### config.mk
export PLATFORM = ihp-sg13g2
export DESIGN_NAME = l1_bus_responder
export DESIGN_NICKNAME = d
export VERILOG_FILES = /design/src/rtl/biu_pkg.sv /design/src/rtl/biu_beat_timeout.sv /design/src/rtl/l1_bus_responder.sv
export SDC_FILE = /design/constraint.sdc
export NUM_CORES = 1
export LEC_CHECK = 0
export ABC_AREA = 1
export BUFFER_PORTS_ARGS = -buffer_cell sg13g2_buf_2
export CORE_ASPECT_RATIO = 0.75
export CORE_MARGIN = 17
export CORE_UTILIZATION = 50
export CTS_CLUSTER_SIZE = 4
export DETAILED_ROUTE_END_ITERATION = 12
export PLACE_DENSITY = 0.78
export SYNTH_ARGS = -nofsm -noshare
export SYNTH_HDL_FRONTEND = slang
export SYNTH_SLANG_ARGS = --single-unit
### constraint.sdc
create_clock -name clk -period 2.2 [get_ports clk]
set_clock_uncertainty 0.15 [all_clocks]
set_input_delay 0.44 -clock clk [delete_from_list [all_inputs] [get_ports clk]]
set_output_delay 0.44 -clock clk [all_outputs]
set_load 0.02 [all_outputs]
### src/rtl/biu_pkg.sv
`default_nettype none
// ---------------------------------------------------------------------------
// biu_pkg : shared encodings for the L1-side bus interface units
// Rev 1.0 : initial release
// ---------------------------------------------------------------------------
package biu_pkg;

   localparam logic [2:0] ST_IDLE = 3'd0;
   localparam logic [2:0] ST_LINE = 3'd1;
   localparam logic [2:0] ST_SRD  = 3'd2;
   localparam logic [2:0] ST_SWR  = 3'd3;
   localparam logic [2:0] ST_FIN  = 3'd4;

   localparam logic [3:0] SZ_B = 4'b0001;
   localparam logic [3:0] SZ_H = 4'b0010;
   localparam logic [3:0] SZ_W = 4'b0100;
   localparam logic [3:0] SZ_D = 4'b1000;

   localparam int BEAT_BYTES = 8;

   function automatic int line_off_w(input int line_bytes);
      return $clog2(line_bytes);
   endfunction

endpackage
`default_nettype wire

### src/rtl/biu_beat_timeout.sv
`default_nettype none
// ---------------------------------------------------------------------------
// biu_beat_timeout : per-beat ack watchdog, restarted for every bus beat
// Rev 1.0 : initial release
// ---------------------------------------------------------------------------
module biu_beat_timeout #(
   parameter int TIMEOUT = 255
) (
   input  logic clk,
   input  logic rst,
   input  logic start,
   input  logic ack,
   output logic expire
);

   localparam int CW = (TIMEOUT < 2) ? 1 : $clog2(TIMEOUT);
   localparam logic [CW-1:0] LAST = CW'(TIMEOUT - 1);

   logic          running_q, running_d;
   logic [CW-1:0] cnt_q, cnt_d;

   // Kept independent of start so the caller may restart in the same cycle.
   assign expire = running_q && !ack && (TIMEOUT != 0) && (cnt_q == LAST);

   always_comb begin
      running_d = running_q;
      cnt_d     = cnt_q;
      if (start) begin
         running_d = 1'b1;
         cnt_d     = '0;
      end else if (running_q) begin
         if (ack || expire) running_d = 1'b0;
         else               cnt_d     = cnt_q + 1'b1;
      end
   end

   always_ff @(posedge clk) begin
      if (rst) begin
         running_q <= 1'b0;
         cnt_q     <= '0;
      end else begin
         running_q <= running_d;
         cnt_q     <= cnt_d;
      end
   end

endmodule
`default_nettype wire

### src/rtl/l1_bus_responder.sv
`default_nettype none
// ---------------------------------------------------------------------------
// l1_bus_responder : turns L1 refill / uncached read / write-through requests
//                    into 64-bit req/ack bus beats and returns the results
// Rev 1.0 : initial release
// ---------------------------------------------------------------------------
module l1_bus_responder
   import biu_pkg::*;
#(
   parameter int LINE_BYTES = 1024,
   parameter int TIMEOUT    = 255
) (
   input  logic        clk,
   input  logic        rst,
   input  logic        read_line_req,
   input  logic        read_req,
   input  logic        write_through_req,
   input  logic [3:0]  L1_size,
   input  logic [63:0] pa,
   input  logic [63:0] wt_data,
   output logic [63:0] line_data,
   output logic [10:0] addr_count,
   output logic        line_write,
   output logic        cache_entry_refill,
   output logic        trans_rdy,
   output logic        bus_error,
   output logic        bus_req,
   output logic        bus_we,
   output logic [63:0] bus_addr,
   output logic [3:0]  bus_size,
   output logic [63:0] bus_wdata,
   input  logic        bus_ack,
   input  logic [63:0] bus_rdata,
   input  logic        bus_err
);

   localparam int OFF_W = line_off_w(LINE_BYTES);
   localparam int BW    = OFF_W - 3;
   localparam logic [BW-1:0] LAST_BEAT = BW'(LINE_BYTES / BEAT_BYTES - 1);

   logic [2:0]    state_q, state_d;
   logic [63:0]   base_q, base_d;
   logic [BW-1:0] beat_q, beat_d;
   logic          refill_pend_q, refill_pend_d;
   logic [63:0]   line_data_q, line_data_d;
   logic [10:0]   addr_count_q, addr_count_d;
   logic          line_write_q, line_write_d;
   logic          refill_q, refill_d;
   logic          trans_rdy_q, trans_rdy_d;
   logic          bus_error_q, bus_error_d;
   logic          bus_req_q, bus_req_d;
   logic          bus_we_q, bus_we_d;
   logic [63:0]   bus_addr_q, bus_addr_d;
   logic [3:0]    bus_size_q, bus_size_d;
   logic [63:0]   bus_wdata_q, bus_wdata_d;

   logic          tmo_start, tmo_expire;
   logic          beat_ack, beat_end, beat_fail;
   logic [BW-1:0] next_beat;

   biu_beat_timeout #(.TIMEOUT(TIMEOUT)) u_tmo (
      .clk    (clk),
      .rst    (rst),
      .start  (tmo_start),
      .ack    (beat_ack),
      .expire (tmo_expire)
   );

   assign beat_ack  = bus_req_q && bus_ack;
   assign beat_end  = beat_ack || tmo_expire;
   assign beat_fail = (beat_ack && bus_err) || tmo_expire;
   assign next_beat = beat_q + 1'b1;

   always_comb begin
      state_d       = state_q;
      base_d        = base_q;
      beat_d        = beat_q;
      refill_pend_d = refill_pend_q;
      line_data_d   = line_data_q;
      addr_count_d  = addr_count_q;
      line_write_d  = 1'b0;
      refill_d      = 1'b0;
      trans_rdy_d   = 1'b0;
      bus_error_d   = 1'b0;
      bus_req_d     = bus_req_q;
      bus_we_d      = bus_we_q;
      bus_addr_d    = bus_addr_q;
      bus_size_d    = bus_size_q;
      bus_wdata_d   = bus_wdata_q;
      tmo_start     = 1'b0;
      case (state_q)
         ST_IDLE: begin
            if (read_line_req) begin
               state_d    = ST_LINE;
               base_d     = {pa[63:OFF_W], {OFF_W{1'b0}}};
               beat_d     = '0;
               bus_addr_d = {pa[63:OFF_W], {OFF_W{1'b0}}};
               bus_size_d = SZ_D;
               bus_we_d   = 1'b0;
               bus_req_d  = 1'b1;
               tmo_start  = 1'b1;
            end else if (read_req || write_through_req) begin
               state_d    = read_req ? ST_SRD : ST_SWR;
               bus_addr_d = pa;
               bus_size_d = L1_size;
               bus_we_d   = !read_req;
               bus_req_d  = 1'b1;
               tmo_start  = 1'b1;
               if (!read_req) bus_wdata_d = wt_data;
            end
         end
         ST_LINE: begin
            if (refill_pend_q) begin
               refill_pend_d = 1'b0;
               refill_d      = 1'b1;
               trans_rdy_d   = 1'b1;
               state_d       = ST_FIN;
            end else if (beat_end) begin
               if (beat_fail) begin
                  bus_req_d   = 1'b0;
                  bus_error_d = 1'b1;
                  state_d     = ST_FIN;
               end else begin
                  line_write_d = 1'b1;
                  line_data_d  = bus_rdata;
                  addr_count_d = 11'({beat_q, 3'b000});
                  if (beat_q == LAST_BEAT) begin
                     bus_req_d     = 1'b0;
                     refill_pend_d = 1'b1;
                  end else begin
                     // Next beat goes out while this one is being written back.
                     beat_d     = next_beat;
                     bus_addr_d = base_q | 64'({next_beat, 3'b000});
                     tmo_start  = 1'b1;
                  end
               end
            end
         end
         ST_SRD, ST_SWR: begin
            if (beat_end) begin
               bus_req_d = 1'b0;
               state_d   = ST_FIN;
               if (beat_fail) begin
                  bus_error_d = 1'b1;
               end else begin
                  trans_rdy_d = 1'b1;
                  if (state_q == ST_SRD) line_data_d = bus_rdata;
               end
            end
         end
         ST_FIN:  state_d = ST_IDLE;
         default: state_d = ST_IDLE;
      endcase
   end

   always_ff @(posedge clk) begin
      if (rst) begin
         state_q       <= ST_IDLE;
         base_q        <= '0;
         beat_q        <= '0;
         refill_pend_q <= 1'b0;
         line_data_q   <= '0;
         addr_count_q  <= '0;
         line_write_q  <= 1'b0;
         refill_q      <= 1'b0;
         trans_rdy_q   <= 1'b0;
         bus_error_q   <= 1'b0;
         bus_req_q     <= 1'b0;
         bus_we_q      <= 1'b0;
         bus_addr_q    <= '0;
         bus_size_q    <= '0;
         bus_wdata_q   <= '0;
      end else begin
         state_q       <= state_d;
         base_q        <= base_d;
         beat_q        <= beat_d;
         refill_pend_q <= refill_pend_d;
         line_data_q   <= line_data_d;
         addr_count_q  <= addr_count_d;
         line_write_q  <= line_write_d;
         refill_q      <= refill_d;
         trans_rdy_q   <= trans_rdy_d;
         bus_error_q   <= bus_error_d;
         bus_req_q     <= bus_req_d;
         bus_we_q      <= bus_we_d;
         bus_addr_q    <= bus_addr_d;
         bus_size_q    <= bus_size_d;
         bus_wdata_q   <= bus_wdata_d;
      end
   end

   assign line_data          = line_data_q;
   assign addr_count         = addr_count_q;
   assign line_write         = line_write_q;
   assign cache_entry_refill = refill_q;
   assign trans_rdy          = trans_rdy_q;
   assign bus_error          = bus_error_q;
   assign bus_req            = bus_req_q;
   assign bus_we             = bus_we_q;
   assign bus_addr           = bus_addr_q;
   assign bus_size           = bus_size_q;
   assign bus_wdata          = bus_wdata_q;

endmodule
`default_nettype wire

### ihp-sg13g2_excerpts/config.mk
# Some lines of ihp-sg13g2/config.mk
# The design's config.mk overrides what is set with ?=.
export DONT_USE_CELLS += \
sg13g2_lgcp_1 \
sg13g2_sighold \
sg13g2_slgcp_1 \
sg13g2_dfrbp_2
export IO_PLACER_V ?= Metal2
export IO_PLACER_H ?= Metal3
export MIN_ROUTING_LAYER    ?= Metal2
export MAX_ROUTING_LAYER    ?= Metal5
### ihp-sg13g2_excerpts/tech.lef
# Some lines of ihp-sg13g2/lef/sg13g2_tech.lef
LAYER Metal2
  TYPE ROUTING ;
  DIRECTION VERTICAL ;
  PITCH 0.48 ;
  WIDTH 0.20 ;
END Metal2
LAYER Metal3
  TYPE ROUTING ;
  DIRECTION HORIZONTAL ;
  PITCH 0.42 ;
  WIDTH 0.20 ;
END Metal3
LAYER Metal4
  TYPE ROUTING ;
  DIRECTION VERTICAL ;
  PITCH 0.48 ;
  WIDTH 0.20 ;
END Metal4
LAYER Metal5
  TYPE ROUTING ;
  DIRECTION HORIZONTAL ;
  PITCH 0.42 ;
  WIDTH 0.20 ;
END Metal5
# Some lines of ihp-sg13g2/lef/sg13g2_stdcell.lef
SITE CoreSite
  CLASS CORE ;
  SIZE 0.48 BY 3.78 ;
END CoreSite
### ihp-sg13g2_excerpts/setRC.tcl
# Some lines of ihp-sg13g2/setRC.tcl
# kohm/um and pF/um, for estimates until the routed wires are extracted.
set_layer_rc -layer Metal2 -resistance 2.53519E-03 -capacitance 1.69121E-04
set_layer_rc -layer Metal3 -resistance 1.54329E-03 -capacitance 1.82832E-04
set_layer_rc -layer Metal4 -resistance 6.31424E-04 -capacitance 1.66454E-04
set_layer_rc -layer Metal5 -resistance 6.84051E-04 -capacitance 8.57431E-05
set_wire_rc -signal -resistance 2.07259E-03 -capacitance 1.73072E-04
set_wire_rc -clock -resistance 2.48603E-03 -capacitance 1.44812E-04
### ihp-sg13g2_excerpts/cells.lib
/* An excerpt, not the whole library; the values are those that the flow read. Cells: for some kinds
   of gate, the type with the most instances after synthesis of the first run. Some cells of the
   worst setup path after synthesis of the first run are included. Some of that path's arcs have
   their delay table, with only the index points near the path's slews and loads. Further tables are
   examples, with their first few index points only. Everything else is left out. */
/* ihp-sg13g2/lib/sg13g2_stdcell_typ_1p20V_25C.lib */
library (sg13g2_stdcell_typ_1p20V_25C) {
  delay_model : table_lookup;
  capacitive_load_unit (1,pf);
  leakage_power_unit : "1pW";
  time_unit : "1ns";
  voltage_unit : "1V";
  nom_temperature : 25;
  nom_voltage : 1.2;
  operating_conditions (sg13g2_stdcell_typ_1p20V_25C) {
    process : 1;
    temperature : 25;
    voltage : 1.2;
  }
  lu_table_template (TIMING_DELAY_7x7ds1) {
    variable_1 : input_net_transition;
    variable_2 : total_output_net_capacitance;
  }
  power_lut_template (passive_POWER_7x1ds1) {
    variable_1 : input_transition_time;
  }
  cell (sg13g2_a21oi_1) {
    area : 9.072;
    cell_leakage_power : 114.477;
    pin (Y) {
      direction : "output";
      function : "!((A1*A2)+B1)";
      max_capacitance : 0.3;
    }
    pin (A1) {
      direction : "input";
      capacitance : 0.00301392;
      rise_capacitance : 0.00298592;
      fall_capacitance : 0.00304192;
    }
    pin (A2) {
      direction : "input";
      capacitance : 0.00304949;
      rise_capacitance : 0.00309582;
      fall_capacitance : 0.00300316;
    }
    pin (B1) {
      direction : "input";
      capacitance : 0.00287829;
      rise_capacitance : 0.0029488;
      fall_capacitance : 0.00280779;
    }
  }
  cell (sg13g2_buf_4) {
    area : 14.5152;
    pin (X) {
      direction : "output";
      function : "A";
      max_capacitance : 1.2;
      timing () {
        related_pin : "A";
        timing_sense : positive_unate;
        timing_type : combinational;
        cell_rise (TIMING_DELAY_7x7ds1) {
          index_1 ("0.0186, 0.0966, 0.174");
          index_2 ("0.001, 0.0936, 0.156");
          values ( \
            "0.0708627, 0.146472, 0.190494", \
            "0.112562, 0.189354, 0.233147", \
            "0.142069, 0.221334, 0.264958" \
          );
        }
      }
    }
    pin (A) {
      direction : "input";
      capacitance : 0.00370215;
      rise_capacitance : 0.0038592;
      fall_capacitance : 0.00354511;
    }
  }
  cell (sg13g2_dfrbpq_1) {
    area : 48.9888;
    cell_leakage_power : 510.516;
    pin (Q) {
      direction : "output";
      function : "IQ";
      max_capacitance : 0.3;
    }
    pin (CLK) {
      direction : "input";
      capacitance : 0.00276968;
      rise_capacitance : 0.00296935;
      fall_capacitance : 0.00253673;
      internal_power () {
        rise_power (passive_POWER_7x1ds1) {
          index_1 ("0.0186, 0.0966");
          values ( \
            "0.0110468, 0.0106605" \
          );
        }
      }
    }
    pin (D) {
      direction : "input";
      capacitance : 0.00141962;
      rise_capacitance : 0.00140953;
      fall_capacitance : 0.00142972;
    }
    pin (RESET_B) {
      direction : "input";
      capacitance : 0.00508666;
      rise_capacitance : 0.00509659;
      fall_capacitance : 0.00507838;
    }
    ff (IQ,IQN) {
      clear : "RESET_B'";
      clocked_on : "CLK";
      next_state : "D";
    }
  }
  cell (sg13g2_inv_1) {
    area : 5.4432;
    cell_leakage_power : 63.0032;
    pin (Y) {
      direction : "output";
      function : "!(A)";
      max_capacitance : 0.3;
    }
    pin (A) {
      direction : "input";
      capacitance : 0.00286745;
      rise_capacitance : 0.0029192;
      fall_capacitance : 0.00281571;
    }
  }
  cell (sg13g2_inv_2) {
    area : 7.2576;
    pin (Y) {
      direction : "output";
      function : "!(A)";
      max_capacitance : 0.6;
      timing () {
        related_pin : "A";
        timing_sense : negative_unate;
        timing_type : combinational;
        cell_rise (TIMING_DELAY_7x7ds1) {
          index_1 ("0.0186, 0.0966");
          index_2 ("0.001, 0.0468");
          values ( \
            "0.0178818, 0.0843021", \
            "0.0336635, 0.126716" \
          );
        }
      }
    }
    pin (A) {
      direction : "input";
      capacitance : 0.00567488;
      rise_capacitance : 0.0057764;
      fall_capacitance : 0.00557335;
    }
  }
  cell (sg13g2_nand2_1) {
    area : 7.2576;
    cell_leakage_power : 81.2456;
    pin (Y) {
      direction : "output";
      function : "!(A*B)";
      max_capacitance : 0.3;
    }
    pin (A) {
      direction : "input";
      capacitance : 0.00288593;
      rise_capacitance : 0.00292764;
      fall_capacitance : 0.00284422;
    }
    pin (B) {
      direction : "input";
      capacitance : 0.00297812;
      rise_capacitance : 0.00309603;
      fall_capacitance : 0.0028602;
    }
  }
  cell (sg13g2_nand3_1) {
    area : 9.072;
    pin (Y) {
      direction : "output";
      function : "!(A*B*C)";
      max_capacitance : 0.3;
      timing () {
        related_pin : "A";
        timing_sense : negative_unate;
        timing_type : combinational;
        cell_fall (TIMING_DELAY_7x7ds1) {
          index_1 ("0.0186, 0.0966");
          index_2 ("0.001, 0.0234, 0.039");
          values ( \
            "0.0439296, 0.180243, 0.273306", \
            "0.0694206, 0.217081, 0.310674" \
          );
        }
      }
    }
    pin (A) {
      direction : "input";
      capacitance : 0.00287977;
      rise_capacitance : 0.00291574;
      fall_capacitance : 0.0028438;
    }
    pin (B) {
      direction : "input";
      capacitance : 0.00300949;
      rise_capacitance : 0.00311491;
      fall_capacitance : 0.00290407;
    }
    pin (C) {
      direction : "input";
      capacitance : 0.00297917;
      rise_capacitance : 0.00310025;
      fall_capacitance : 0.00285809;
    }
  }
  cell (sg13g2_nor2_1) {
    area : 7.2576;
    pin (Y) {
      direction : "output";
      function : "!(A+B)";
      max_capacitance : 0.3;
      timing () {
        related_pin : "B";
        timing_sense : negative_unate;
        timing_type : combinational;
        cell_fall (TIMING_DELAY_7x7ds1) {
          index_1 ("0.0186, 0.0966");
          index_2 ("0.001, 0.0234");
          values ( \
            "0.0219387, 0.0737406", \
            "0.0431965, 0.119781" \
          );
        }
      }
    }
    pin (A) {
      direction : "input";
      capacitance : 0.00304068;
      rise_capacitance : 0.00301218;
      fall_capacitance : 0.00306918;
    }
    pin (B) {
      direction : "input";
      capacitance : 0.00291906;
      rise_capacitance : 0.00299277;
      fall_capacitance : 0.00284534;
    }
  }
  cell (sg13g2_o21ai_1) {
    area : 9.072;
    cell_leakage_power : 126.64;
    pin (Y) {
      direction : "output";
      function : "!((A1+A2)*B1)";
      max_capacitance : 0.3;
    }
    pin (A1) {
      direction : "input";
      capacitance : 0.00337155;
      rise_capacitance : 0.00346418;
      fall_capacitance : 0.00327892;
    }
    pin (A2) {
      direction : "input";
      capacitance : 0.0033406;
      rise_capacitance : 0.00352754;
      fall_capacitance : 0.00315366;
    }
    pin (B1) {
      direction : "input";
      capacitance : 0.00320963;
      rise_capacitance : 0.00329962;
      fall_capacitance : 0.00311964;
    }
  }
}
# Yosys cells after proc, flatten, opt, wreduce, memory -nomap -nowiden

Index checks and enable logic that the tools add are counted.

Reductions and logical operators: 28
Add/subtract/negate cells: 2
Equal/unequal tests: 17
Bitwise logic cells: 7
Multiplexer cells: 62

Operator list:

| operator                                                              | count |
|---|---|
| 64-bit two-way mux                                                    | 12 |
| 64-bit case mux with 2 select lines                                   | 2 |
| 64-bit by 10-bit bitwise OR with 64-bit output                        | 1 |
| 7-bit two-way mux                                                     | 5 |
| 1-bit two-way mux                                                     | 29 |
| 3-bit two-way mux                                                     | 6 |
| 6-bit AND reduction                                                   | 3 |
| 2-bit inequality test, second input constant                          | 8 |
| 7-bit case mux with 2 select lines                                    | 1 |
| 3-bit inequality test, second input constant                          | 4 |
| 4-bit AND reduction                                                   | 3 |
| 3-bit case mux with 3 select lines                                    | 1 |
| 8-bit by 1-bit adder with 8-bit output, second input constant         | 1 |
| 8-bit equality test, second input constant                            | 1 |
| 4-bit two-way mux                                                     | 2 |
| 7-bit by 1-bit adder with 7-bit output, second input constant         | 1 |
| 7-bit equality test, second input constant                            | 1 |
| 7-bit AND reduction                                                   | 1 |
| 3-bit by 2-bit equality test with 1-bit output, second input constant | 2 |
| 1-bit inverter                                                        | 6 |
| 1-bit case mux with 2 select lines                                    | 3 |
| 2-bit AND reduction                                                   | 3 |
| 2-bit nonzero test                                                    | 3 |
| 2-bit OR reduction                                                    | 3 |
| 8 further kinds                                                       | 14 |

Word-level logic and storage cells: 133
Flip-flop bits (word level): 283
Output and inout bits: 213

# Longest topological paths before layout

Gate-level depths: netlist of the first run.

Depth after elaboration: 10
Depth in mapped cells: 15

# Hierarchy

From an unflattened synthesis of the first run, not the netlist that was laid out.

Cell total of the unflattened synthesis: 1,582
Area total of the unflattened synthesis: 24,149.6 um^2

Modules (own cells, without submodules):

| module           | area each (um^2) | times used | sequential area each (um^2) | cells an instance |
|---|---|---|---|---|
| l1_bus_responder | 23,231.5         | 1          | 13,422.9                    | 1,519 |
| biu_beat_timeout | 918.1            | 1          | 440.9                       | 63 |

# Worst setup path before layout of the first run

No wires, ideal clock.

Kind: input-to-reg
Start point: input bus_ack
End point: register bus_addr_q[15] (netlist: bus_addr[15])
Data required time: 1.929 ns
Path buffers: 4
Cell stages on the path: 15
Setup slack: 0.497 ns
Arrival time: 1.432 ns
Cells stage by stage: nand2_1 inv_2 nor2_1 nor2b_1 nor2b_2 nand4_1 nand2_1 buf_4 nand3_1 buf_4 buf_16 buf_8 nand2_1 nand2_1 nor2b_1

Longest elaborated chain between the ends: 7
Elaborated cells between the ends (all ways): 10
Those cells by class: 2 x eq/ne; 8 x reduce/logical

RTL lines:

| element                             | line                                           | source |
|---|---|---|
| from (decl)                         | l1_bus_responder.sv:32                         | `input logic bus_ack,` |
| 1-bit logical AND (*)               | l1_bus_responder.sv:69                         | `assign beat_ack = bus_req_q && bus_ack;` |
| 1-bit zero test                     | biu_beat_timeout.sv:23                         | `assign expire = running_q && !ack && (TIMEOUT != 0) && (cnt_q == LAST);` |
| 1-bit logical AND (2 in series)     | biu_beat_timeout.sv:23                         |  |
| 1-bit logical OR (on tied branches) | l1_bus_responder.sv:71, l1_bus_responder.sv:70 |  |
| 2-bit inequality test (no line)     | --                                             |  |
| 6-bit AND reduction (no line) (*)   | --                                             |  |
| to (signal assigned)                | l1_bus_responder.sv:186                        | `bus_addr_q <= bus_addr_d;` |
| to (decl)                           | l1_bus_responder.sv:53                         | `logic [63:0] bus_addr_q, bus_addr_d;` |

Every way passes the cells marked *; elsewhere a longest branch is shown, timed or not.
A chain may end at the register's enable or synchronous reset.

# Worst setup path after layout of the first run

Start point: register state_q[2]
End point: register bus_addr_q[18] (netlist: bus_addr[18])

Longest elaborated chain between the ends: 3
Elaborated cells between the ends (all ways): 10
Those cells by class: 6 x eq/ne; 1 x mux; 3 x reduce/logical

RTL lines:

| element                                                                                  | line                    | source |
|---|---|---|
| from (decl)                                                                              | l1_bus_responder.sv:41  | `logic [2:0] state_q, state_d;` |
| from (signal assigned)                                                                   | l1_bus_responder.sv:174 | `state_q <= state_d;` |
| 3-bit by 1-bit equality test with 1-bit output / 3-bit zero test (equally long branches) | l1_bus_responder.sv:91  | `case (state_q)` |
| 2-bit inequality test (no line) (tied with other cells)                                  | --                      |  |
| 6-bit AND reduction (no line)                                                            | --                      |  |

Several ways; a longest one is shown, not always the timed one.

# Cells and area after synthesis of the first run, for the excerpt's cell types

Instances and area:

| cell type                     | count | area of all instances (um^2) |
|---|---|---|
| dfrbpq_1                      | 283   | 13,863.8 |
| inv_1                         | 269   | 1,464.2 |
| a21oi_1                       | 259   | 2,349.6 |
| o21ai_1                       | 194   | 1,760.0 |
| nand2_1                       | 166   | 1,204.8 |
| nor2_1                        | 111   | 805.6 |
| nand3_1                       | 11    | 99.8 |
| buf_4                         | 9     | 130.6 |
| inv_2                         | 1     | 7.3 |
| types not in the excerpt (18) | 285   | 2,674.4 |
| total                         | 1,588 | 24,360.1 |

# Cell delays on the worst setup path before layout of the first run

No wires, ideal clock.

Kind: input-to-reg
Arrival at the input port: 0.4400 ns

Arc by arc:

| cell type | timing arc | edge in and out | input slew (ns) | load capacitance (pF) | cell delay (ns) | output arrival (ns) |
|---|---|---|---|---|---|---|
| nand2_1   | B to Y     | rise to fall    | 0.0000          | 0.0084                | 0.0591          | 0.4991 |
| inv_2     | A to Y     | fall to rise    | 0.0745          | 0.0120                | 0.0498          | 0.5489 |
| nor2_1    | B to Y     | rise to fall    | 0.0416          | 0.0022                | 0.0315          | 0.5804 |
| nor2b_1   | B_N to Y   | fall to fall    | 0.0206          | 0.0084                | 0.0776          | 0.6579 |
| nor2b_2   | A to Y     | fall to rise    | 0.0396          | 0.0147                | 0.0783          | 0.7362 |
| nand4_1   | B to Y     | rise to fall    | 0.0809          | 0.0028                | 0.1069          | 0.8431 |
| nand2_1   | A to Y     | fall to rise    | 0.0769          | 0.0039                | 0.0487          | 0.8918 |
| buf_4     | A to X     | rise to rise    | 0.0449          | 0.0248                | 0.1044          | 0.9962 |
| nand3_1   | A to Y     | rise to fall    | 0.0426          | 0.0036                | 0.0677          | 1.0639 |
| buf_4     | A to X     | fall to fall    | 0.0581          | 0.0219                | 0.0960          | 1.1599 |
| buf_16    | A to X     | fall to fall    | 0.0328          | 0.0534                | 0.0792          | 1.2391 |
| buf_8     | A to X     | fall to fall    | 0.0264          | 0.0284                | 0.0764          | 1.3155 |
| nand2_1   | A to Y     | fall to rise    | 0.0264          | 0.0029                | 0.0305          | 1.3460 |
| nand2_1   | A to Y     | rise to fall    | 0.0278          | 0.0028                | 0.0408          | 1.3868 |
| nor2b_1   | A to Y     | fall to rise    | 0.0425          | 0.0014                | 0.0448          | 1.4317 |

Arrival time: 1.4317 ns
Data required time: 1.9292 ns
Setup slack: 0.4975 ns

==> results of run 1 <==
## final cells by class
cell class	count	area, µm²
sequential	283	13860
inverter	270	1471
multi-input combinational	909	7907
tie	287	2083
clock buffer	97	4378
clock inverter	1	5.443
fill	2156	13110
timing repair buffer	606	5267
## metrics by stage
stage               utilization, %  cell area, µm²
global placement             63.63           30590
floorplan                        -           26430
finish                       72.74           34980
CTS                          72.74           34980
global route                 72.74           34980
detailed placement           63.63           30590
## cell usage in the layout (no fill, tap or decap)
cell type | synthesis | routed
o21ai_1 | 194 | 194
tielo | 1 | 4
a21oi_1 | 259 | 259
buf_16 | 1 | 96
a21o_1 | 1 | 1
nand2_2 | 3 | 3
nor2b_1 | 67 | 67
a22oi_1 | 1 | 1
nand2_1 | 166 | 166
nor3_1 | 15 | 15
inv_1 | 269 | 270
nor2_1 | 111 | 111
buf_8 | 4 | 5
buf_1 | 91 | 165
buf_4 | 9 | 2
dfrbpq_1 | 283 | 283
and3_1 | 2 | 2
nor3_2 | 1 | 1
nand4_1 | 73 | 73
tiehi | 1 | 283
buf_2 | 19 | 435
inv_2 | 1 | 1
nor2_2 | 1 | 1
nand2b_1 | 1 | 1
and2_1 | 2 | 2
nor2b_2 | 1 | 1
nand3_1 | 11 | 11
## critical path, delay by kind of cell, from the launching register on
kind,cells,cell delay (ns)
compound gates,1,0.08
buf+inv,6,0.97
flops,1,0.21
simple gates,4,0.34
## registers in the layout, indices dropped and copies added (netlist names)
register	cells
addr_count	7
base_q	54
beat_q	7
bus_addr	64
bus_error	1
bus_req	1
bus_size	4
bus_wdata	64
bus_we	1
cache_entry_refill	1
line_data	64
line_write	1
refill_pend_q	1
state_q	3
trans_rdy	1
u_tmo.cnt_q	8
u_tmo.running_q	1
## final timing paths
path / endpoint / depth (start not counted)
max reg2reg: bus_addr[18] / 11
min: bus_size[2] / 2
min reg2reg: bus_wdata[11] / 2
max: bus_addr[18] / 11
## logic make-up (layout without fill, tap and decap cells)
| group | Yosys count | in the layout | synth area share (%) |
|---|---|---|---|
| buffers and inverters | 394 | 974 | 10.57 |
| AOI/OAI and AO/OA | 455 | 455 | 16.97 |
| and+or+nand+nor | 454 | 454 | 15.49 |
| other | 2 | 287 | 0.05959 |
| DFF | 283 | 283 | 56.91 |
## where the power goes
group	switching (mW)	internal (mW)	total, mW
clock	2.18	6.34	8.52
sequential	0.495	9.24	9.74
combinational	3.72	2.28	6.00
total	6.39	17.9	24.2
## routing by layer
| metal | global-route usage [%] | share of wire [%] |
|---|---|---|
| Metal2 | 30.97 | 55 |
| Metal3 | 18.03 | 41 |
| Metal4 | 0.4122 | 3.8 |
| Metal5 | 0 | 0.017 |
==> metrics.yaml, run 1 <==
run_status:
  status: "finished, violations left"
  violations: "fanout limit"
die:
  die_area_um2: 65040
  num_rows: 50
  chipHeight_um: 225.2
  ios: 416
  die_w_um: 288.9
  nWellTaps: 0
  coreArea_um2: 48080
  initial_core_util_pct: 50.66
critical_path:
  crit_arrival_ns: 2.00
  crit_fanout: 8
  reg2reg_slack_ns: 0.33
  cp-start-kind: "register"
  cp.required_ns: 2.33
  crit_path_max_incr_delay_ns: 0.21
  crit_start: "state_q[2]"
  r2r-start: "state_q[2]"
  path_class: "reg2reg"
  crit_top_cell: "buf_1"
  crit_slowest_cell: "dfrbpq_1"
  end_kind: "register"
  path_cells: "inv_1 > nand3_1 > buf_1 > buf_1 > buf_1 > buf_1 > buf_1 > nor2_1 > a21oi_1 > nand4_1 > nor2b_1"
clock_network:
  cts_setup_buffers: 0
  clk_latency_ns: 0.39
  hold_buffers: 0
  cts_tree: "built"
  cts_resized: 0
  cts_made_buffers: 88
  clock_path_buffers: 3
  h-tree-depth: 4
  root_buffer: "buf_8"
  clk_pin_slew_worst_paths_ns: 0.02
  cts.sinks: 283
hold_path:
  hp-class: "in2reg"
  min_from: "rst"
synth:
  synth_top_flop_cell: "dfrbpq_1"
  yosysMostFrequentCell: "dfrbpq_1"
  yosysTopAreaCellShare_pct: 56.91
  synth_cell_types: 27
  avgSynthCellArea_um2: 15.34
  yosysWarningCount: 1
  ys_ff_latch: 283
  netlist_top_cells_area: "dfrbpq_1 (57%), a21oi_1 (9.6%), o21ai_1 (7.2%)"
  synthCells: 1588
  syn_area_um2: 24360
  synth_common_cells: "dfrbpq_1 (283), inv_1 (269), a21oi_1 (259)"
  synth_top_cell_by_area: "dfrbpq_1"
  yosysSeqAreaShare_pct: 56.91
sta:
  tightest_slew_ns: 0.3307
  fin_ws_ns: 0.3290
  max_freq_mhz: 534.5
  whs_ns: 0.03997
  relSlewSlack_pct: 86.81
  setup_viol: 0
  rsz0062_at_grt: "no"
  drv_slew: 0
  fin_setup_tns_ns: 0
  fin_crit_ns: 1.871
  fin_crit_sh_pct: 85.04
  drv_fanout: 1
  hold_viol: 0
drt:
  metal2_length_mm: 33.17
  drc: 0
  avgRoutedWirePerCell_um: 24.69
  vias: 13000
  drt_iter0_drc: 859
  first_pass_iters: 5
  via_per_inst: 5.298
  route.metal4.wl_mm: 2.325
  metal3_length_mm: 25.07
  postRouteAntennaNets: 0
  finalWirelength_mm: 60.58
placed_design:
  dp.cells: 2355
  gp_congestion: 0.5907
  io_buffer_count: 411
  place_hpwl_mm: 47.13
  pre_cts_ws_ns: 0.1276
global_route:
  first_global_vias: 13200
  grt_first_pass_wirelength_mm: 92.27
  grt_max_degree: 17
  antenna_found_initial: 0
  grt-ovfl-total: 0
  grt_use_total_pct: 11.98
pwr:
  power_mw: 24.25
  irDropWorstVdd_v: 0.01664
  leakagePower_nw: 1094
  p_per_area_nw_per_um2: 693.3
cells_and_area:
  fin_nets: 2648
  drive_above_1_share_pct: 22.22
  area_growth_pct: 43.58
  final-instance-count-excl-fill: 2453
  n_antenna_cell: 0
run:
  drv_cap: 0
No activity file was read; power rests on OpenSTA's default activity.
==> run 2, diff against run 1 <==
--- a/config.mk
+++ b/config.mk
@@ -12,7 +12,9 @@
 export CORE_UTILIZATION = 50
 export CTS_CLUSTER_SIZE = 4
 export DETAILED_ROUTE_END_ITERATION = 12
+export GPL_TIMING_DRIVEN = 0
 export PLACE_DENSITY = 0.78
+export SETUP_SLACK_MARGIN = 0.05
 export SYNTH_ARGS = -nofsm -noshare
 export SYNTH_HDL_FRONTEND = slang
 export SYNTH_SLANG_ARGS = --single-unit
==> constraint.sdc (replaced) <==
create_clock -name clk -period 2.2 [get_ports clk]
set_clock_uncertainty 0.15 [all_clocks]
set_input_delay 0.44 -clock clk [delete_from_list [all_inputs] [get_ports clk]]
set_output_delay 0.44 -clock clk [all_outputs]
set_load 0.01 [all_outputs]
==> metrics.yaml, run 2 (synthesized netlist as in run 1, its figures left out) <==
hold_path:
  hold_depth: 3
  min_delay_worst_endpoint: "bus_size[0]"
  min_from: "L1_size[0]"
  hp-class: "in2reg"
die:
  chipHeight_um: 225.2
  ios: 416
  die_area_um2: 65040
  num_rows: 50
  initial_core_util_pct: 50.66
  die_w_um: 288.9
  coreArea_um2: 48080
  nWellTaps: 0
critical_path:
  r2r_end: "bus_addr[61]"
  path_class: "reg2reg"
  crit_arrival_ns: 2.14
  end_kind: "register"
  r2r-start: "bus_req"
  reg2reg_slack_ns: 0.18
  cp-start-kind: "register"
  r2r_cells: 17
  cp.required_ns: 2.32
  crit_fanout: 8
placed_design:
  gp_congestion: 0.5945
  place_hpwl_mm: 52.58
  io_buffer_count: 409
  dp.cells: 2397
clock_network:
  hold_buffers: 0
  cts_tree: "built"
  clock_path_buffers: 3
  root_buffer: "buf_8"
  h-tree-depth: 4
  cts_made_buffers: 88
  clk_pin_slew_worst_paths_ns: 0.02
  cts.sinks: 283
  clk_latency_ns: 0.39
cells_and_area:
  n_antenna_cell: 0
  fin_nets: 2697
  final-instance-count-excl-fill: 2502
  final_util_pct: 73.77
  layout_commonest_cell: "buf_2"
  fillers: 2119
  drive_above_1_share_pct: 22.54
  area_growth_pct: 45.61
  final_cell_mix: "buf_2 (441), dfrbpq_1 (283), tiehi (283)"
pwr:
  irDropWorstVdd_v: 0.01513
  p_per_area_nw_per_um2: 689.6
  power_mw: 24.46
  leakagePower_nw: 1080
drt:
  drc: 0
  avgRoutedWirePerCell_um: 27.11
  postRouteAntennaNets: 0
  via_per_inst: 5.460
  finalWirelength_mm: 67.83
  vias: 13660
  first_pass_iters: 5
  drt_iter0_drc: 866
run_status:
  status: "finished, violations left"
  violations: "fanout limit"
sta:
  hold_viol: 0
  rsz0062_at_grt: "yes"
  tightest_slew_ns: 0.3063
  fin_crit_sh_pct: 91.90
  drv_fanout: 1
  relSlewSlack_pct: 87.79
  drv_slew: 0
  setup_viol: 0
  fin_crit_ns: 2.022
  max_freq_mhz: 494.6
global_route:
  grt_first_pass_wirelength_mm: 101.0
  grt_max_degree: 17
  grt_use_total_pct: 13.37
  grt-ovfl-total: 0
  first_global_vias: 13750
  antenna_found_initial: 0
run:
  drv_cap: 0
run 2: report_power, final:
group	switching [mW]	internal [mW]	total, mW
logic	3.61	2.56	6.17
clock network	2.23	6.34	8.57
registers	0.477	9.24	9.72
run 2: routing by layer:
| metal | global-route usage, % | vias to the layer above | wire (µm) |
|---|---|---|---|
| Metal5 | 0 | - | 51 |
| Metal4 | 0.8376 | 6 | 3276 |
| Metal3 | 20.80 | 507 | 29120 |
| Metal2 | 33.33 | 6263 | 35380 |
| Metal1 | - | 6885 | - |
run 2: what timing repair did:
item,in CTS,in global routing
endpoints found under the setup margin,92,141
cloned,0,0
pin swaps,2,6
setup buffers,2,5
resized for setup,11,11
run 2: how the worst max path moves through the flow:
stage | startpoint | to | slack [ns] | depth (start not counted)
2_1_floorplan | bus_ack | bus_addr[15] | 0.50 | 15
3_3_place_gp | read_line_req | bus_wdata[56] | 0.15 | 9
3_5_place_dp | bus_ack | bus_addr[38] | -0.66 | 19
5_1_grt | state_q[1] | line_data[30] | 0.04 | 15
6_report | bus_req | bus_addr[61] | 0.18 | 17
4_1_cts | bus_req | bus_addr[50] | 0.05 | 17
run 2: worst max-delay path: stages (launching register included):
cell and delay [ns]:
dfrbpq_1 0.20, nand2_2 0.07, inv_2 0.06, nor2_1 0.04, nor2b_1 0.08, nor2b_2 0.07
nand4_1 0.12, nand2_1 0.07, buf_4 0.12, buf_4 0.14, nand3_1 0.13, buf_4 0.12
buf_2 0.11, buf_2 0.10, buf_1 0.14, nand2_1 0.06, nand2_1 0.07, nor2b_1 0.06
run 2: through the flow:
stage / setup slack (ns) / area, µm² / setup TNS (ns) / hold slack (ns)
detailed placement: -0.6558 / 30970 / -41.32 / 0.1282
CTS: 0.05466 / 35400 / 0 / 0.05481
floorplan: 0.5001 / 26430 / 0 / 0.1193
global placement: 0.1522 / 30140 / 0 / 0.1251
finish: 0.1783 / 35470 / 0 / 0.08745
global route: 0.04116 / 35470 / 0 / 0.05573
run 2: area by class of cell:
type | instances | area, µm² | area share (%)
sequential | 283 | 13860 | 39.09
multi-input combinational | 909 | 7914 | 22.31
timing repair buffer | 531 | 4643 | 13.09
clock buffer | 97 | 4378 | 12.34
tie | 287 | 2083 | 5.872
inverter | 270 | 1471 | 4.149
buffer | 124 | 1110 | 3.131
clock inverter | 1 | 5.443 | 0.01535
==> run 3, diff against run 2 <==
--- a/config.mk
+++ b/config.mk
@@ -5,7 +5,6 @@
 export SDC_FILE = /design/constraint.sdc
 export NUM_CORES = 1
 export LEC_CHECK = 0
-export ABC_AREA = 1
 export BUFFER_PORTS_ARGS = -buffer_cell sg13g2_buf_2
 export CORE_ASPECT_RATIO = 0.75
 export CORE_MARGIN = 17
@@ -13,6 +12,7 @@
 export CTS_CLUSTER_SIZE = 4
 export DETAILED_ROUTE_END_ITERATION = 12
 export GPL_TIMING_DRIVEN = 0
+export MAX_ROUTING_LAYER = Metal4
 export PLACE_DENSITY = 0.78
 export SETUP_SLACK_MARGIN = 0.05
 export SYNTH_ARGS = -nofsm -noshare
==> metrics.yaml, run 3 <==
global_route:
  antenna_found_initial: 0
  grt-ovfl-total: 0
  grt_max_degree: 17
  grt_first_pass_wirelength_mm: 99.99
  grt_use_total_pct: 18.46
  first_global_vias: 13110
drt:
  first_pass_iters: 5
  drc: 0
  finalWirelength_mm: 68.06
  drt_iter0_drc: 711
  avgRoutedWirePerCell_um: 29.36
  via_per_inst: 5.560
  vias: 12890
  postRouteAntennaNets: 0
synth:
  yosysSeqAreaShare_pct: 57.57
  synthCells: 1408
  yosysTopAreaCellShare_pct: 57.57
  yosysMostFrequentCell: "nand2_1"
  syn_area_um2: 24080
  yosysWarningCount: 1
  synth_cell_types: 32
  ys_ff_latch: 283
  synth_common_cells: "nand2_1 (392), dfrbpq_1 (283), a21oi_1 (273)"
  netlist_top_cells_area: "dfrbpq_1 (58%), nand2_1 (12%), a21oi_1 (10%)"
  synth_top_flop_cell: "dfrbpq_1"
  avgSynthCellArea_um2: 17.10
  synth_top_cell_by_area: "dfrbpq_1"
critical_path:
  cp-start-kind: "register"
  crit_top_cell: "buf_2"
  path_delay_family: "buffers and inverters"
  path_class: "reg2reg"
  crit_start: "beat_q[0]"
  crit_path_max_incr_delay_ns: 0.19
  crit_fanout: 8
  path_cells: "buf_8 > buf_2 > and4_1 > buf_2 > nand4_1 > buf_2 > a21oi_2 > buf_8 > buf_4 > buf_8 > buf_2 > nor3_1 > nor3_1"
  crit_arrival_ns: 2.16
  r2r-start: "beat_q[0]"
  path_buf_inv: 8
  crit_slowest_cell: "dfrbpq_1"
  end_kind: "register"
  cp.required_ns: 2.30
placed_design:
  dp.cells: 2214
  io_buffer_count: 409
  place_hpwl_mm: 52.99
  gp_congestion: 0.6523
clock_network:
  clk_latency_ns: 0.40
  cts_tree: "built"
  clk_pin_slew_worst_paths_ns: 0.02
  clock_path_buffers: 3
  cts.sinks: 283
  cts_made_buffers: 88
  hold_buffers: 0
  root_buffer: "buf_8"
  h-tree-depth: 4
sta:
  setup_viol: 0
  tightest_slew_ns: 0.3355
  fin_crit_sh_pct: 93.58
  whs_ns: 0.06071
  relSlewSlack_pct: 86.62
  drv_slew: 0
  hold_viol: 0
  rsz0062_at_grt: "yes"
  max_freq_mhz: 485.7
  drv_fanout: 1
  fin_crit_ns: 2.059
die:
  die_w_um: 287.4
  coreArea_um2: 46850
  nWellTaps: 0
  num_rows: 49
  ios: 416
  chipHeight_um: 224.1
  initial_core_util_pct: 51.40
  die_area_um2: 64390
pwr:
  irDropWorstVdd_v: 0.01343
  p_per_area_nw_per_um2: 597.0
  leakagePower_nw: 1013
cells_and_area:
  final_cell_mix: "buf_2 (454), nand2_1 (392), dfrbpq_1 (283), tiehi (283), a21oi_1 (273)"
  layout_commonest_cell: "buf_2"
  drive_above_1_share_pct: 24.89
  fin_nets: 2513
  n_antenna_cell: 0
  area_growth_pct: 45.90
  final-instance-count-excl-fill: 2318
run:
  drv_cap: 0
hold_path:
  min_from: "bus_rdata[54]"
  hp-class: "in2reg"
run_status:
  status: "finished, violations left"
  violations: "fanout limit"
==> run 3: layout make-up <==
| type | count | area, µm² |
|---|---|---|
| clock buffers | 97 | 4378 |
| clock inverters | 1 | 5.443 |
| tie cells | 287 | 2083 |
| multi-input cells | 977 | 8840 |
| flip-flops and latches | 283 | 13860 |
| plain buffers | 138 | 1319 |
| inverters | 8 | 43.55 |
| repair buffers | 527 | 4601 |
| fillers | 2009 | 11720 |
==> run 3: power by group <==
group	internal [mW]	switching, mW
clock	6.34	2.24
sequential	8.17	0.303
combinational	1.76	2.16
==> run 3: path summary, 6_finish.rpt <==
path | endpoint | slack (ns) | cells after the start
max reg2reg | bus_addr[10] | 0.14 | 13
min | line_data[54] | 0.06 | 3
min reg2reg | bus_addr[41] | 0.14 | 2
max | bus_addr[10] | 0.14 | 13
==> run 3: cells by family (layout without fill, tap and decap cells) <==
| group | Yosys count | after routing | synth area share, % |
|---|---|---|---|
| flops | 283 | 283 | 57.57 |
| xor+xnor | 11 | 11 | 0.6631 |
| simple gates | 617 | 617 | 20.68 |
| other cells | 2 | 287 | 0.06028 |
| buf+inv | 146 | 771 | 5.659 |
| compound gates | 292 | 292 | 11.08 |
| mux | 57 | 57 | 4.295 |
==> run 3: metrics by stage <==
| stage | total power, mW | utilization [%] | setup slack, ns | TNS [ns] | instance area, µm² |
|---|---|---|---|---|---|
| finish | 20.98 | 74.99 | 0.1412 | 0 | 35130 |
| global placement | 11.98 | 63.73 | 0.4190 | 0 | 29860 |
| detailed placement | 12.32 | 65.46 | -0.1724 | -5.146 | 30670 |
| CTS | 20.90 | 74.86 | 0.06071 | 0 | 35070 |
| global route | 21.61 | 74.99 | 0.04202 | 0 | 35130 |
| floorplan | 10.71 | - | 0.6631 | 0 | 26150 |
==> run 3: metal layers <==
layer	share of wire [%]	track usage, %	up-vias	wire length (µm)
Metal1	-	-	6537	-
Metal4	3.2	0.2093	0	2180
Metal3	44	21.13	346	30120
Metal5	0	-	-	0
Metal2	53	33.43	6006	35760
==> run 3: tightest hold or removal path, stage by stage <==
cell and delay (ns):
buf_2 0.06, nand2_1 0.03, a21oi_1 0.05
==> run 3: what timing repair did <==
| action | 4_1_cts | 5_1_grt |
|---|---|---|
| pin swaps | 0 | 2 |
| endpoints found under the setup margin | 51 | 53 |
| setup buffers | 0 | 6 |
| resized for setup | 7 | 8 |
